`src/rtl/aidc_lite_cfg_pkg.sv`:
```
// aidc_lite_cfg_pkg: register map, status bit positions and channel status type
package aidc_lite_cfg_pkg;
    localparam logic [3:0] REG_SRC      = 4'h0;
    localparam logic [3:0] REG_DST      = 4'h1;
    localparam logic [3:0] REG_LEN      = 4'h2;
    localparam logic [3:0] REG_CTRL     = 4'h3;
    localparam logic [3:0] REG_STATUS   = 4'h4;
    localparam logic [3:0] REG_IRQ_EN   = 4'h5;
    localparam logic [3:0] REG_IRQ_STAT = 4'h0;
    localparam logic [3:0] GLOBAL_PAGE  = 4'hF;
    localparam int ST_BUSY = 0;
    localparam int ST_DONE = 1;
    localparam int ST_ERR  = 2;
    typedef struct packed {
        logic err;
        logic done;
        logic busy;
    } chan_status_t;
endpackage

```
`src/rtl/aidc_lite_comp_cfg_mc_if.sv`:
```
// APB_INTF: zero-wait APB slave bus carrying the 10-bit register window
interface APB_INTF;
    logic        psel;
    logic        penable;
    logic        pwrite;
    logic [9:0]  paddr;
    logic [31:0] pwdata;
    logic [31:0] prdata;
    logic        pready;
    modport master (output psel, penable, pwrite, paddr, pwdata, input prdata, pready);
    modport slave  (input psel, penable, pwrite, paddr, pwdata, output prdata, pready);
endinterface

```
`src/rtl/aidc_lite_cfg_chan.sv`:
```
// aidc_lite_cfg_chan: one channel's config registers, start/busy/done/err and IRQ_EN
// IRQ_EN storage exists only when AIDC_LITE_CFG_IRQ_EN is defined
module aidc_lite_cfg_chan
    import aidc_lite_cfg_pkg::*;
#(
    parameter int LEN_LSB = 7
) (
    input  logic               clk,
    input  logic               rst,
    input  logic               we,
    input  logic [3:0]         rg,
    input  logic [31:0]        wdata,
    input  logic               done_in,
    output logic [31:0]        src,
    output logic [31:0]        dst,
    output logic [31:LEN_LSB]  len,
    output logic               start,
    output chan_status_t       st,
    output logic               irq_en
);
    logic wr_cfg, req, acc, w1c;
    assign wr_cfg = we && (rg == REG_SRC || rg == REG_DST || rg == REG_LEN);
    assign req    = we && rg == REG_CTRL && wdata[0];
    assign acc    = req && !st.busy;
    assign w1c    = we && rg == REG_STATUS;
    // busy is sampled before done_in, so a start colliding with done is rejected
    always_ff @(posedge clk) begin
        if (rst) begin
            src   <= '0;
            dst   <= '0;
            len   <= '0;
            start <= 1'b0;
            st    <= '0;
        end else begin
            start   <= acc;
            st.busy <= acc | (st.busy & ~done_in);
            st.done <= done_in | (st.done & ~(w1c & wdata[ST_DONE]));
            st.err  <= (st.busy & (req | wr_cfg)) | (st.err & ~(w1c & wdata[ST_ERR]));
            if (wr_cfg && !st.busy) begin
                src <= rg == REG_SRC ? wdata : src;
                dst <= rg == REG_DST ? wdata : dst;
                len <= rg == REG_LEN ? wdata[31:LEN_LSB] : len;
            end
        end
    end
`ifdef AIDC_LITE_CFG_IRQ_EN
    always_ff @(posedge clk) begin
        if (rst) irq_en <= 1'b0;
        else if (we && rg == REG_IRQ_EN) irq_en <= wdata[0];
    end
`else
    assign irq_en = 1'b0;
`endif
endmodule

```
`src/rtl/aidc_lite_comp_cfg_mc.sv`:
```
// aidc_lite_comp_cfg_mc: APB decode, read mux and irq aggregation over CH_CNT channels
// Interrupt logic is built only when AIDC_LITE_CFG_IRQ_EN is defined
module aidc_lite_comp_cfg_mc
    import aidc_lite_cfg_pkg::*;
#(
    parameter int CH_CNT  = 4,
    parameter int LEN_LSB = 7
) (
    input  logic                             clk,
    input  logic                             rst,
    APB_INTF.slave                           apb_if,
    output logic [CH_CNT-1:0][31:0]          src_addr_o,
    output logic [CH_CNT-1:0][31:0]          dst_addr_o,
    output logic [CH_CNT-1:0][31:LEN_LSB]    len_o,
    output logic [CH_CNT-1:0]                start_o,
    input  logic [CH_CNT-1:0]                done_i,
    output logic                             irq_o
);
    logic [3:0]        ch, rg;
    logic              commit, setup;
    logic [31:0]       rdata;
    logic [CH_CNT-1:0] irq_en, irq_stat;
    chan_status_t      st [CH_CNT];
    assign ch            = apb_if.paddr[9:6];
    assign rg            = apb_if.paddr[5:2];
    assign commit        = apb_if.psel & apb_if.penable & apb_if.pwrite;
    assign setup         = apb_if.psel & ~apb_if.penable & ~apb_if.pwrite;
    assign apb_if.pready = 1'b1;
    for (genvar i = 0; i < CH_CNT; i++) begin : g_ch
        aidc_lite_cfg_chan #(.LEN_LSB(LEN_LSB)) u_chan (
            .clk     (clk),
            .rst     (rst),
            .we      (commit && ch == 4'(i)),
            .rg      (rg),
            .wdata   (apb_if.pwdata),
            .done_in (done_i[i]),
            .src     (src_addr_o[i]),
            .dst     (dst_addr_o[i]),
            .len     (len_o[i]),
            .start   (start_o[i]),
            .st      (st[i]),
            .irq_en  (irq_en[i])
        );
        assign irq_stat[i] = st[i].done & irq_en[i];
    end
    always_comb begin
        rdata = '0;
        if (ch == GLOBAL_PAGE) rdata = rg == REG_IRQ_STAT ? 32'(irq_stat) : '0;
        for (int n = 0; n < CH_CNT; n++)
            if (ch == 4'(n))
                rdata = rg == REG_SRC    ? src_addr_o[n] :
                        rg == REG_DST    ? dst_addr_o[n] :
                        rg == REG_LEN    ? {len_o[n], {LEN_LSB{1'b0}}} :
                        rg == REG_STATUS ? 32'(st[n]) :
                        rg == REG_IRQ_EN ? {31'b0, irq_en[n]} : '0;
    end
    always_ff @(posedge clk) begin
        if (rst) apb_if.prdata <= '0;
        else if (setup) apb_if.prdata <= rdata;
    end
`ifdef AIDC_LITE_CFG_IRQ_EN
    always_ff @(posedge clk) begin
        if (rst) irq_o <= 1'b0;
        else irq_o <= |irq_stat;
    end
`else
    assign irq_o = 1'b0;
`endif
endmodule
```
`src/flat_wrapper.sv`:
```
// flat-port wrapper written by rule: the top's interface ports become plain ports
module aidc_lite_comp_cfg_mc_flat import aidc_lite_cfg_pkg::*;
#(
    parameter int CH_CNT  = 4,
    parameter int LEN_LSB = 7
)
  (clk, rst, src_addr_o, dst_addr_o, len_o, start_o, done_i, irq_o, apb_if_psel, apb_if_penable, apb_if_pwrite, apb_if_paddr, apb_if_pwdata, apb_if_prdata, apb_if_pready);
  APB_INTF apb_if_i ();
  input  logic clk;
  input  logic rst;
  output logic [CH_CNT-1:0][31:0] src_addr_o;
  output logic [CH_CNT-1:0][31:0] dst_addr_o;
  output logic [CH_CNT-1:0][31:LEN_LSB] len_o;
  output logic [CH_CNT-1:0] start_o;
  input  logic [CH_CNT-1:0] done_i;
  output logic irq_o;
  input wire logic [$bits(apb_if_i.psel)-1:0] apb_if_psel;
  input wire logic [$bits(apb_if_i.penable)-1:0] apb_if_penable;
  input wire logic [$bits(apb_if_i.pwrite)-1:0] apb_if_pwrite;
  input wire logic [$bits(apb_if_i.paddr)-1:0] apb_if_paddr;
  input wire logic [$bits(apb_if_i.pwdata)-1:0] apb_if_pwdata;
  output wire logic [$bits(apb_if_i.prdata)-1:0] apb_if_prdata;
  output wire logic [$bits(apb_if_i.pready)-1:0] apb_if_pready;
  assign apb_if_i.psel = apb_if_psel;
  assign apb_if_i.penable = apb_if_penable;
  assign apb_if_i.pwrite = apb_if_pwrite;
  assign apb_if_i.paddr = apb_if_paddr;
  assign apb_if_i.pwdata = apb_if_pwdata;
  assign apb_if_prdata = apb_if_i.prdata;
  assign apb_if_pready = apb_if_i.pready;
  aidc_lite_comp_cfg_mc #(.CH_CNT(CH_CNT), .LEN_LSB(LEN_LSB)) u_core (.clk(clk), .rst(rst), .apb_if(apb_if_i), .src_addr_o(src_addr_o), .dst_addr_o(dst_addr_o), .len_o(len_o), .start_o(start_o), .done_i(done_i), .irq_o(irq_o));
endmodule
```
`config.mk`:
```
export PLATFORM = asap7
export DESIGN_NAME = aidc_lite_comp_cfg_mc_flat
export DESIGN_NICKNAME = d
export VERILOG_FILES = /design/src/rtl/aidc_lite_cfg_pkg.sv /design/src/rtl/aidc_lite_comp_cfg_mc_if.sv /design/src/rtl/aidc_lite_cfg_chan.sv /design/src/rtl/aidc_lite_comp_cfg_mc.sv /design/src/flat_wrapper.sv
export SDC_FILE = /design/constraint.sdc
export NUM_CORES = 1
export LEC_CHECK = 0
export BUFFER_PORTS_ARGS = -buffer_cell BUFx2_ASAP7_75t_R
export CAP_MARGIN = 20
export CORE_MARGIN = 1.5
export CORE_UTILIZATION = 54
export CORNER = TC
export DETAILED_ROUTE_END_ITERATION = 16
export GPL_ROUTABILITY_DRIVEN = 0
export GPL_TIMING_DRIVEN = 0
export MAX_ROUTING_LAYER = M5
export PLACE_DENSITY_LB_ADDON = 0.05
export SETUP_SLACK_MARGIN = 20.0
export SLEW_MARGIN = 5
export SYNTH_ARGS = -nofsm -noshare
export SYNTH_HDL_FRONTEND = slang
export SYNTH_SLANG_ARGS = --single-unit
```
`constraint.sdc`:
```
# times in ps, capacitances in fF
create_clock -name clk -period 290 [get_ports clk]
set_input_delay 29 -clock clk [delete_from_list [all_inputs] [get_ports clk]]
set_output_delay 29 -clock clk [all_outputs]
set_load 1 [all_outputs]
```
==> flow_metrics.tcl, run 1 <==
set metrics [dict create \
    synth_seq_area_share 0.406 \
    register_bit_total_from_synthesis 404 \
    arrival_ps 362 \
    ctsHtreeMaxLevel 1 \
    detail_route.wirelength_um 12800 \
    critical_path_required_ps 374 \
    synth-main-ff-cell "DFFHQNx1_ASAP7_75t_R" \
    average_cell_area_after_synthesis_um2 0.123 \
    area_added_between_synthesis_and_finish_pct 19.0 \
    worst-setup-path-type "input port to register" \
    cts_num_sinks 404 \
    tritoncts "built" \
    dr.pass1.iters 5 \
    layout.cell_area.non_filler_um2 345 \
    placement_rows 85 \
    m4WireLength_um 2540 \
    finalMaxSlewViolations 0 \
    n_fill_cell 2917 \
    detailed_place_hpwl_um 9360 \
    vdd_ir_drop_max_uv 4720 \
    start_util 0.547 \
    grt_max_degree 24 \
    n_antenna_cell 0 \
    ys_async_sr_fraction 0 \
    layout.cells.most_common_list "747 x BUFx2_ASAP7_75t_R, 438 x OA211x2_ASAP7_75t_R, 407 x INVx1_ASAP7_75t_R" \
    slew_headroom 0.643 \
    drt-initial-drc-count 785 \
    cellLeakagePower_nw 376 \
    timing.hold.worst.class "input port to register" \
    dpl-instance-area_um2 327 \
    finalClockSkew_ps 9.44 \
    cts.clk_slew.worst_paths_ps 19 \
    nets 2972 \
    routedLengthm2_um 3690 \
    fin_crit_sh 0.958 \
    timing.max_cap.violations 0 \
    vias_per_cell 9.24 \
    chipHeight_um 26.2 \
    netlist_instances 2355 \
    timing.final.setup_violations 0 \
    drcViolationCount 0 \
    crit_path_start_kind "input port" \
    ioPinCount 445 \
    place.port_buffers 434 \
    net_count_synth 2406 \
    die_width_um 26.2 \
    wire_per_inst_um 4.13 \
    min_clock_period_post_route_ps 278 \
    layout-drive-gt1-share 0.480 \
    number_of_global_route_vias_before_repair 23700 \
    grt_pass1_wl_um 17000 \
    ant_nets 0 \
    max-clock-path-buffers 3 \
    timing.setup.tns_ps 0 \
    clkLatencyLatePin_ps 97 \
    setup.worst_path.end_class "register" \
    layout_commonest_cell "BUFx2_ASAP7_75t_R" \
    floorplan.die_area_um2 685 \
    max_freq_ghz 3.60 \
    worst_pin_slew_ps 114 \
    unrepaired_setup_endpoints_after_global_routing "yes" \
    grt.overflow.total 0 \
    synth_area_um2 290 \
    placeableCoreArea_um2 530 \
    status "finished, final reports clean" \
    wl_m3_um 5910 \
    power_density_nw_per_um2 9370 \
    dr_total_vias 28700 \
    crit_fanout 10 \
    cts_root_buffer "BUFx8_ASAP7_75t_R" \
    synth_cell_types 39 \
    clock_buffers_created_by_tritoncts 23 \
    hold_violations 0 \
    yosys_warnings 1 \
    grt_util_all_layers 0.279 \
]
==> path summary, 6_finish.rpt <==
kind | cells after the start | startpoint | to | slack, ps
hold / removal | 4 | apb_if_pwdata[25] | u_core.g_ch[2].u_chan.src[25]$_SDFFE_PP0P_ | 2
setup reg to reg | 5 | u_core.g_ch[2].u_chan.st[0]$_SDFF_PP0_ | u_core.g_ch[2].u_chan.dst[23]$_SDFFE_PP0P_ | 15
setup / recovery | 10 | apb_if_paddr[9] | u_core.g_ch[1].u_chan.len[22]$_SDFFE_PP0P_ | 12
hold reg to reg | 1 | u_core.apb_if.prdata[3]$_SDFFE_PP0P_ | u_core.apb_if.prdata[3]$_SDFFE_PP0P_ | 63
==> report_power, final <==
group	internal, mW	switching (mW)
logic	0.0949	0.191
clock network	0.668	0.616
registers	1.66	0.00342
total	2.42	0.811
==> state kept, by name (all words and copies together) (netlist names) <==
name,flops
u_core.g_ch.u_chan.len,100
u_core.g_ch.u_chan.src,128
u_core.g_ch.u_chan.st,12
u_core.g_ch.u_chan.dst,128
u_core.g_ch.u_chan.start,4
u_core.apb_if.prdata,32
==> cell families after synthesis <==
group | after synthesis | synth area share
compound gates | 984 | 0.370
buf+inv | 664 | 0.130
flops | 404 | 0.406
other cells | 2 | 0.000302
simple gates | 301 | 0.0931
==> cell usage after synthesis (all sizes together), types with 5 or more instances <==
library cell	instances	area [µm²]
NOR2	15	1.43
AOI22	12	1.75
OR2	7	0.612
BUF	255	19.8
AO22	9	1.18
OA222	15	2.62
OAI22	8	1.17
OA211	438	51.1
OR3	23	2.01
OA31	16	3.50
AND2	5	0.437
OA21	69	7.04
AO21	371	32.5
OR4	5	0.510
DFFHQN	404	118
AOI21	12	1.40
AO221	11	1.60
INV	409	17.9
AND3	50	4.37
NAND2	188	16.5
AO222	8	1.40
==> metrics by stage <==
step	util	instances	setup WS, ps	total power, mW	hold slack (ps)
2_1_floorplan	-	2355	21.1	1.88	37.1
3_3_place_gp	0.616	2959	-66.4	1.97	59.9
3_5_place_dp	0.616	2959	-68.5	1.97	59.7
4_1_cts	0.649	3102	20.0	3.20	0.614
5_1_grt	0.650	3106	15.8	3.25	0.254
6_report	0.650	3106	12.2	3.23	2.18
==> cell type report <==
type                       count  area (µm²)  area share
multi-input combinational   1285         135       0.390
sequential                   404         118       0.342
timing repair buffer         541        39.6       0.115
buffer                       255        20.3      0.0588
inverter                     409        17.9      0.0519
clock buffer                  36        9.20      0.0267
tap                          170        4.96      0.0144
clock inverter                 4       0.598     0.00173
tie                            2      0.0875    0.000254
==> critical path: stages <==
cell	delay, ps
BUFx2_ASAP7_75t_R	16
BUFx2_ASAP7_75t_R	26
NOR2x2_ASAP7_75t_R	20
AND3x1_ASAP7_75t_R	27
BUFx2_ASAP7_75t_R	38
AND3x1_ASAP7_75t_R	34
BUFx3_ASAP7_75t_R	34
NAND2x1_ASAP7_75t_R	42
BUFx3_ASAP7_75t_R	42
OA211x2_ASAP7_75t_R	40
==> metal layers <==
metal | GRT usage | part of all wire
M7 | - | 0
M6 | - | 0
M5 | 0.0572 | 0.053
M4 | 0.0878 | 0.20
M3 | 0.438 | 0.46
M2 | 0.463 | 0.29
==> what timing repair did <==
item                       CTS  global route
hold buffers               100             2
pin swaps                    0             1
resized for setup            7            19
hold endpoints to repair   176             3
setup buffers                3             1
cloned                       0             1
setup endpoints to repair  234           165
Power figures use the tool's default switching activity.
==> inputs of run 2 (changes only) <==
- ABC_AREA: default -> 1
- GPL_ROUTABILITY_DRIVEN: 0 -> default
==> flow_metrics.tcl, run 2 <==
set metrics [dict create \
    finalMaxSlewViolations 0 \
    cts_num_sinks 404 \
    ctsHtreeMaxLevel 1 \
    worst_path_max_delay_cell "BUFx2_ASAP7_75t_R" \
    netlist_instances 2884 \
    arrival_ps 348 \
    min_clock_period_post_route_ps 261 \
    regToRegSetupSlack_ps 29 \
    crit_fanout 10 \
    timing.hold.worst.class "input port to register" \
    largestRegisters "u_core.g_ch.u_chan.dst: 128 flops, u_core.g_ch.u_chan.src: 128 flops, u_core.g_ch.u_chan.len: 100 flops" \
    die_width_um 28.4 \
    finalClockSkew_ps 10.8 \
    grt_pass1_wl_um 17300 \
    synth-main-ff-cell "DFFHQNx1_ASAP7_75t_R" \
    tritoncts "built" \
    path_common_cell "BUFx2_ASAP7_75t_R" \
    hold_violations 0 \
    finalWorstSetupSlack_ps 28.6 \
    power_density_nw_per_um2 8200 \
    drt-initial-drc-count 444 \
    n_fill_cell 3600 \
    grt_util_m3 0.375 \
    placeableCoreArea_um2 637 \
    synth_top_cells_by_count "422 x INVx1_ASAP7_75t_R, 416 x OAI21x1_ASAP7_75t_R, 404 x DFFHQNx1_ASAP7_75t_R" \
    net_count_synth 2935 \
    ant_nets 0 \
    layout.cell_area.non_filler_um2 407 \
    grt-busiest-layer "M2" \
    placement_rows 93 \
    cts_root_buffer "BUFx8_ASAP7_75t_R" \
    dp_worst_setup_slack_ps -52.7 \
    timing.max_cap.violations 0 \
    worst-setup-path-type "register to register" \
    most_repeated_cell_in_the_gate_level_netlist_after_synthesis "INVx1_ASAP7_75t_R" \
    max-clock-path-buffers 3 \
    cellLeakagePower_nw 399 \
    status "finished, final reports clean" \
    layout.area.seq_um2 118 \
    number_of_global_route_vias_before_repair 25600 \
    yosys_warnings 1 \
    crit_path_start_kind "register" \
    placed_cells 3552 \
    slowest_delay_ps 57 \
    detailed_place_hpwl_um 9590 \
    average_cell_area_after_synthesis_um2 0.121 \
    slew_headroom 0.636 \
    layout_commonest_cell "BUFx2_ASAP7_75t_R" \
    detail_route.wirelength_um 12700 \
    grt_max_degree 25 \
    routabilityCongestion 0.715 \
    place.port_buffers 435 \
    layout-drive-gt1-share 0.370 \
    nets 3529 \
    dr.pass1.iters 5 \
    instances_no_fill 3729 \
    synth_area_um2 349 \
    area_of_combinational_cells_with_multiple_inputs_um2 192 \
    dr_total_vias 28900 \
    synthDominantAreaCellType "DFFHQNx1_ASAP7_75t_R" \
    netlist_top_cells_area "DFFHQNx1_ASAP7_75t_R 34%, OAI21x1_ASAP7_75t_R 14%, NOR2x1_ASAP7_75t_R 10%" \
    synth_cell_types 32 \
    clkLatencyLatePin_ps 100 \
    chipHeight_um 28.4 \
    fin_crit_sh 0.902 \
    worst_path_bufs_invs 2 \
    vias_per_cell 7.76 \
    layout.cells.most_common_list "713 x BUFx2_ASAP7_75t_R, 422 x INVx1_ASAP7_75t_R, 416 x OAI21x1_ASAP7_75t_R" \
    start_util 0.548 \
    yosys.area.top_type_share 0.338 \
    ioPinCount 445 \
    dpl-instance-area_um2 387 \
    vdd_ir_drop_max_uv 4320 \
    register_bit_total_from_synthesis 404 \
    globalRoutem2Util 0.412 \
    timing.final.setup_violations 0 \
    ys_async_sr_fraction 0 \
    grt.overflow.total 0 \
    synth_seq_area_share 0.338 \
    n_antenna_cell 0 \
    unrepaired_setup_endpoints_after_global_routing "no" \
    critical_path_required_ps 377 \
    drcViolationCount 0 \
    clock_buffers_created_by_tritoncts 24 \
    critical_path.top_delay_family "buffers and inverters" \
    worst_pin_slew_ps 117 \
    grt_m4_use 0.0609 \
    setup.worst_path.end_class "register" \
    area_added_between_synthesis_and_finish_pct 16.7 \
    timing.setup.tns_ps 0 \
    cp_cell_sequence "BUFx2 -> NAND3x2 -> BUFx2 -> AND2x2 -> NOR2x1" \
    cts.clk_slew.worst_paths_ps 22 \
    grt_util_all_layers 0.239 \
    floorplan.die_area_um2 808 \
    wire_per_inst_um 3.42 \
    p_total_mw 3.34 \
    max_freq_ghz 3.82 \
]
run 2: cell types whose count changed after synthesis, sizes merged, moves of 23 or more:
| cell | change |
|---|---|
| OA21 | -59 |
| AOI21 | +84 |
| NOR2 | +436 |
| AND2 | +357 |
| OAI21 | +412 |
| AOI22 | +23 |
| NAND3 | +127 |
| NAND2 | -71 |
| AND3 | +69 |
| AO21 | -333 |
| OA211 | -438 |
run 2: layer usage:
metal,up-vias,wire length (µm)
M1,10100,-
M2,15900,4360
M3,2557,5980
M4,412,1840
M5,0,562
M6,0,0
M7,-,0
run 2: per-stage QoR:
step / hold WS [ps] / util
2_1_floorplan: 35.5 / -
3_3_place_gp: 57.6 / 0.608
3_5_place_dp: 57.8 / 0.608
4_1_cts: 1.77 / 0.639
5_1_grt: 4.04 / 0.639
6_report: 5.21 / 0.639
run 2: timing repair:
action	4_1_cts	5_1_grt
endpoints found under the setup margin	0	0
setup buffers	0	0
resized for setup	0	0
hold buffers	133	0
hold endpoints to repair	169	0
run 2: cells by family (layout without fill, tap and decap cells):
logic type	Yosys count	count (layout)	share of synthesized area
AOI/OAI and AO/OA	598	598	0.200
and+or+nand+nor	1220	1220	0.350
other	2	2	0.000251
DFF	404	404	0.338
buffers and inverters	660	1272	0.112
run 2: tightest hold or removal path, stage by stage:
cell                 delay (ps)
BUFx2_ASAP7_75t_R            15
BUFx2_ASAP7_75t_R            18
BUFx2_ASAP7_75t_R            18
BUFx2_ASAP7_75t_R            20
OAI21x1_ASAP7_75t_R          12
NOR2x1_ASAP7_75t_R            9
run 2: area by class of cell:
class,instances,share of cell area
Buffer,236,0.0506
Clock buffer,34,0.0214
Clock inverter,10,0.00301
Inverter,424,0.0456
Multi-Input combinational cell,1818,0.471
Sequential cell,404,0.289
Tap cell,233,0.0167
Tie cell,2,0.000215
Timing Repair Buffer,568,0.102
run 2: where the power goes:
group	leakage, nW	switching, mW	internal, mW
registers	88.5	0.00473	1.66
clock network	14.6	0.649	0.642
logic	296	0.272	0.111
total	399	0.926	2.41
run 2: worst paths after layout:
check                                                            start                                         end  depth (start not counted)
worst max-delay path            u_core.g_ch[0].u_chan.st[0]$_SDFF_PP0_  u_core.g_ch[0].u_chan.dst[16]$_SDFFE_PP0P_                          5
worst min-delay path                                 apb_if_pwdata[28]  u_core.g_ch[3].u_chan.len[28]$_SDFFE_PP0P_                          6
worst max register to register  u_core.g_ch[0].u_chan.st[0]$_SDFF_PP0_  u_core.g_ch[0].u_chan.dst[16]$_SDFFE_PP0P_                          5
worst min register to register    u_core.apb_if.prdata[4]$_SDFFE_PP0P_        u_core.apb_if.prdata[4]$_SDFFE_PP0P_                          2
==> inputs of run 3 (changes only) <==
- CORE_UTILIZATION: 54 -> 40
- CTS_CLUSTER_SIZE: default -> 10
==> flow_metrics.tcl, run 3 (synthesis gave the netlist of run 2 again) <==
set metrics [dict create \
    clkLatencyLatePin_ps 100 \
    instances_no_fill 3774 \
    wire_per_inst_um 3.72 \
    fin_crit_sh 0.909 \
    placement_rows 108 \
    vdd_ir_drop_max_uv 5660 \
    grt-busiest-layer "M2" \
    detailed_place_hpwl_um 10500 \
    startpoint "apb_if_psel" \
    dr_total_vias 29100 \
    grt_max_degree 12 \
    critical_path_required_ps 369 \
    power_density_nw_per_um2 9260 \
    drt-initial-drc-count 429 \
    chipHeight_um 32.5 \
    cts_root_buffer "BUFx8_ASAP7_75t_R" \
    globalRoutem2Util 0.360 \
    start_util 0.406 \
    floorplan.die_area_um2 1060 \
    placed_cells 3590 \
    layout-drive-gt1-share 0.371 \
    grt.overflow.total 0 \
    crit_fanout 10 \
    unrepaired_setup_endpoints_after_global_routing "yes" \
    min_clock_period_post_route_ps 264 \
    cellLeakagePower_nw 408 \
    slew_headroom 0.616 \
    worst_pin_slew_ps 123 \
    area_of_combinational_cells_with_multiple_inputs_um2 192 \
    dpl-instance-area_um2 389 \
    timing.hold.worst.class "input port to register" \
    cts_num_sinks 404 \
    setup.worst_path.end_class "register" \
    timing.max_cap.violations 0 \
    largestRegisters "u_core.g_ch.u_chan.dst: 128 flops, u_core.g_ch.u_chan.src: 128 flops, u_core.g_ch.u_chan.len: 100 flops" \
    crit_path_start_kind "input port" \
    layout.cells.most_common_list "712 x BUFx2_ASAP7_75t_R, 422 x INVx1_ASAP7_75t_R, 416 x OAI21x1_ASAP7_75t_R" \
    worst-setup-path-type "input port to register" \
    ant_nets 0 \
    max-clock-path-buffers 3 \
    timing.setup.tns_ps 0 \
    cts.clk_slew.worst_paths_ps 12 \
    routabilityCongestion 0.678 \
    layout.cell_area.non_filler_um2 413 \
    dr.pass1.iters 4 \
    ctsHtreeMaxLevel 2 \
    vias_per_cell 7.71 \
    ioPinCount 445 \
    status "finished, final reports clean" \
    die_width_um 32.5 \
    grt_util_all_layers 0.199 \
    arrival_ps 343 \
    postLayoutCoreUtil 0.480 \
    placeableCoreArea_um2 860 \
    layout.area.seq_um2 118 \
    grt_m4_use 0.0477 \
    place.port_buffers 435 \
    layout_commonest_cell "BUFx2_ASAP7_75t_R" \
    hold_violations 0 \
    critical_r2r_launch "u_core.g_ch[0].u_chan.st[0]$_SDFF_PP0_" \
    tritoncts "built" \
    grt_pass1_wl_um 18700 \
    timing.final.setup_violations 0 \
    worst_hold_startpoint "done_i[3]" \
    detail_route.wirelength_um 14000 \
    finalMaxSlewViolations 0 \
    n_fill_cell 4734 \
    grt_util_m3 0.301 \
    number_of_global_route_vias_before_repair 25200 \
    area_added_between_synthesis_and_finish_pct 18.4 \
    n_antenna_cell 0 \
    clock_buffers_created_by_tritoncts 46 \
    nets 3553 \
    drcViolationCount 0 \
    max_freq_ghz 3.79 \
    finalClockSkew_ps 9.47 \
]
[run 3: final cells by class]
cell class                      count  area share
Sequential cell                   404       0.285
Multi-Input combinational cell   1818       0.465
Tap cell                          271      0.0191
Clock buffer                       47      0.0347
Inverter                          424      0.0450
Tie cell                            2    0.000212
Buffer                            236      0.0499
Timing Repair Buffer              570       0.101
Clock inverter                      2    0.000600
[run 3: worst paths after layout]
check	endpoint	cells after the start	slack (ps)
worst max-delay path	u_core.g_ch[1].u_chan.dst[23]$_SDFFE_PP0P_	9	26
worst min register to register	u_core.apb_if.prdata[16]$_SDFFE_PP0P_	2	67
worst min-delay path	u_core.g_ch[3].u_chan.st[0]$_SDFF_PP0_	6	8
worst max register to register	u_core.g_ch[0].u_chan.len[13]$_SDFFE_PP0P_	5	26
[run 3: stage by stage]
step                worst slack [ps]  power, mW  hold slack [ps]
floorplan                       34.3       1.98             35.5
global placement               -65.4       2.07             57.4
detailed placement             -64.7       2.07             57.5
CTS                             25.8       3.82            0.781
global route                    18.0       3.89             4.06
finish                          26.3       3.83             8.38
[run 3: report_power, final]
part / internal, mW / switching [mW] / leakage, nW
Clock: 1.05 / 0.708 / 23.0
Combinational: 0.111 / 0.278 / 296
Sequential: 1.68 / 0.00475 / 88.5
[run 3: worst max-delay path, cell delays in order]
cell                 delay (ps)
BUFx2_ASAP7_75t_R            15
BUFx2_ASAP7_75t_R            19
AND3x1_ASAP7_75t_R           24
INVx2_ASAP7_75t_R            40
NOR3x2_ASAP7_75t_R           48
NAND3x2_ASAP7_75t_R          62
BUFx3_ASAP7_75t_R            50
OAI21x1_ASAP7_75t_R          26
NOR2x2_ASAP7_75t_R           13
[run 3: per-layer routing]
| layer | vias up | wire [µm] |
|---|---|---|
| M7 | - | 0 |
| M6 | 0 | 0 |
| M5 | 0 | 523 |
| M4 | 386 | 1560 |
| M3 | 2131 | 6480 |
| M2 | 16400 | 5480 |
| M1 | 10100 | - |
[run 3: repair_timing]
item / CTS / global route
endpoints found under the setup margin: 0 / 7
gates resized for setup: 0 / 1
setup buffers: 0 / 0
endpoints found under the hold margin: 169 / 0
hold buffers: 135 / 0
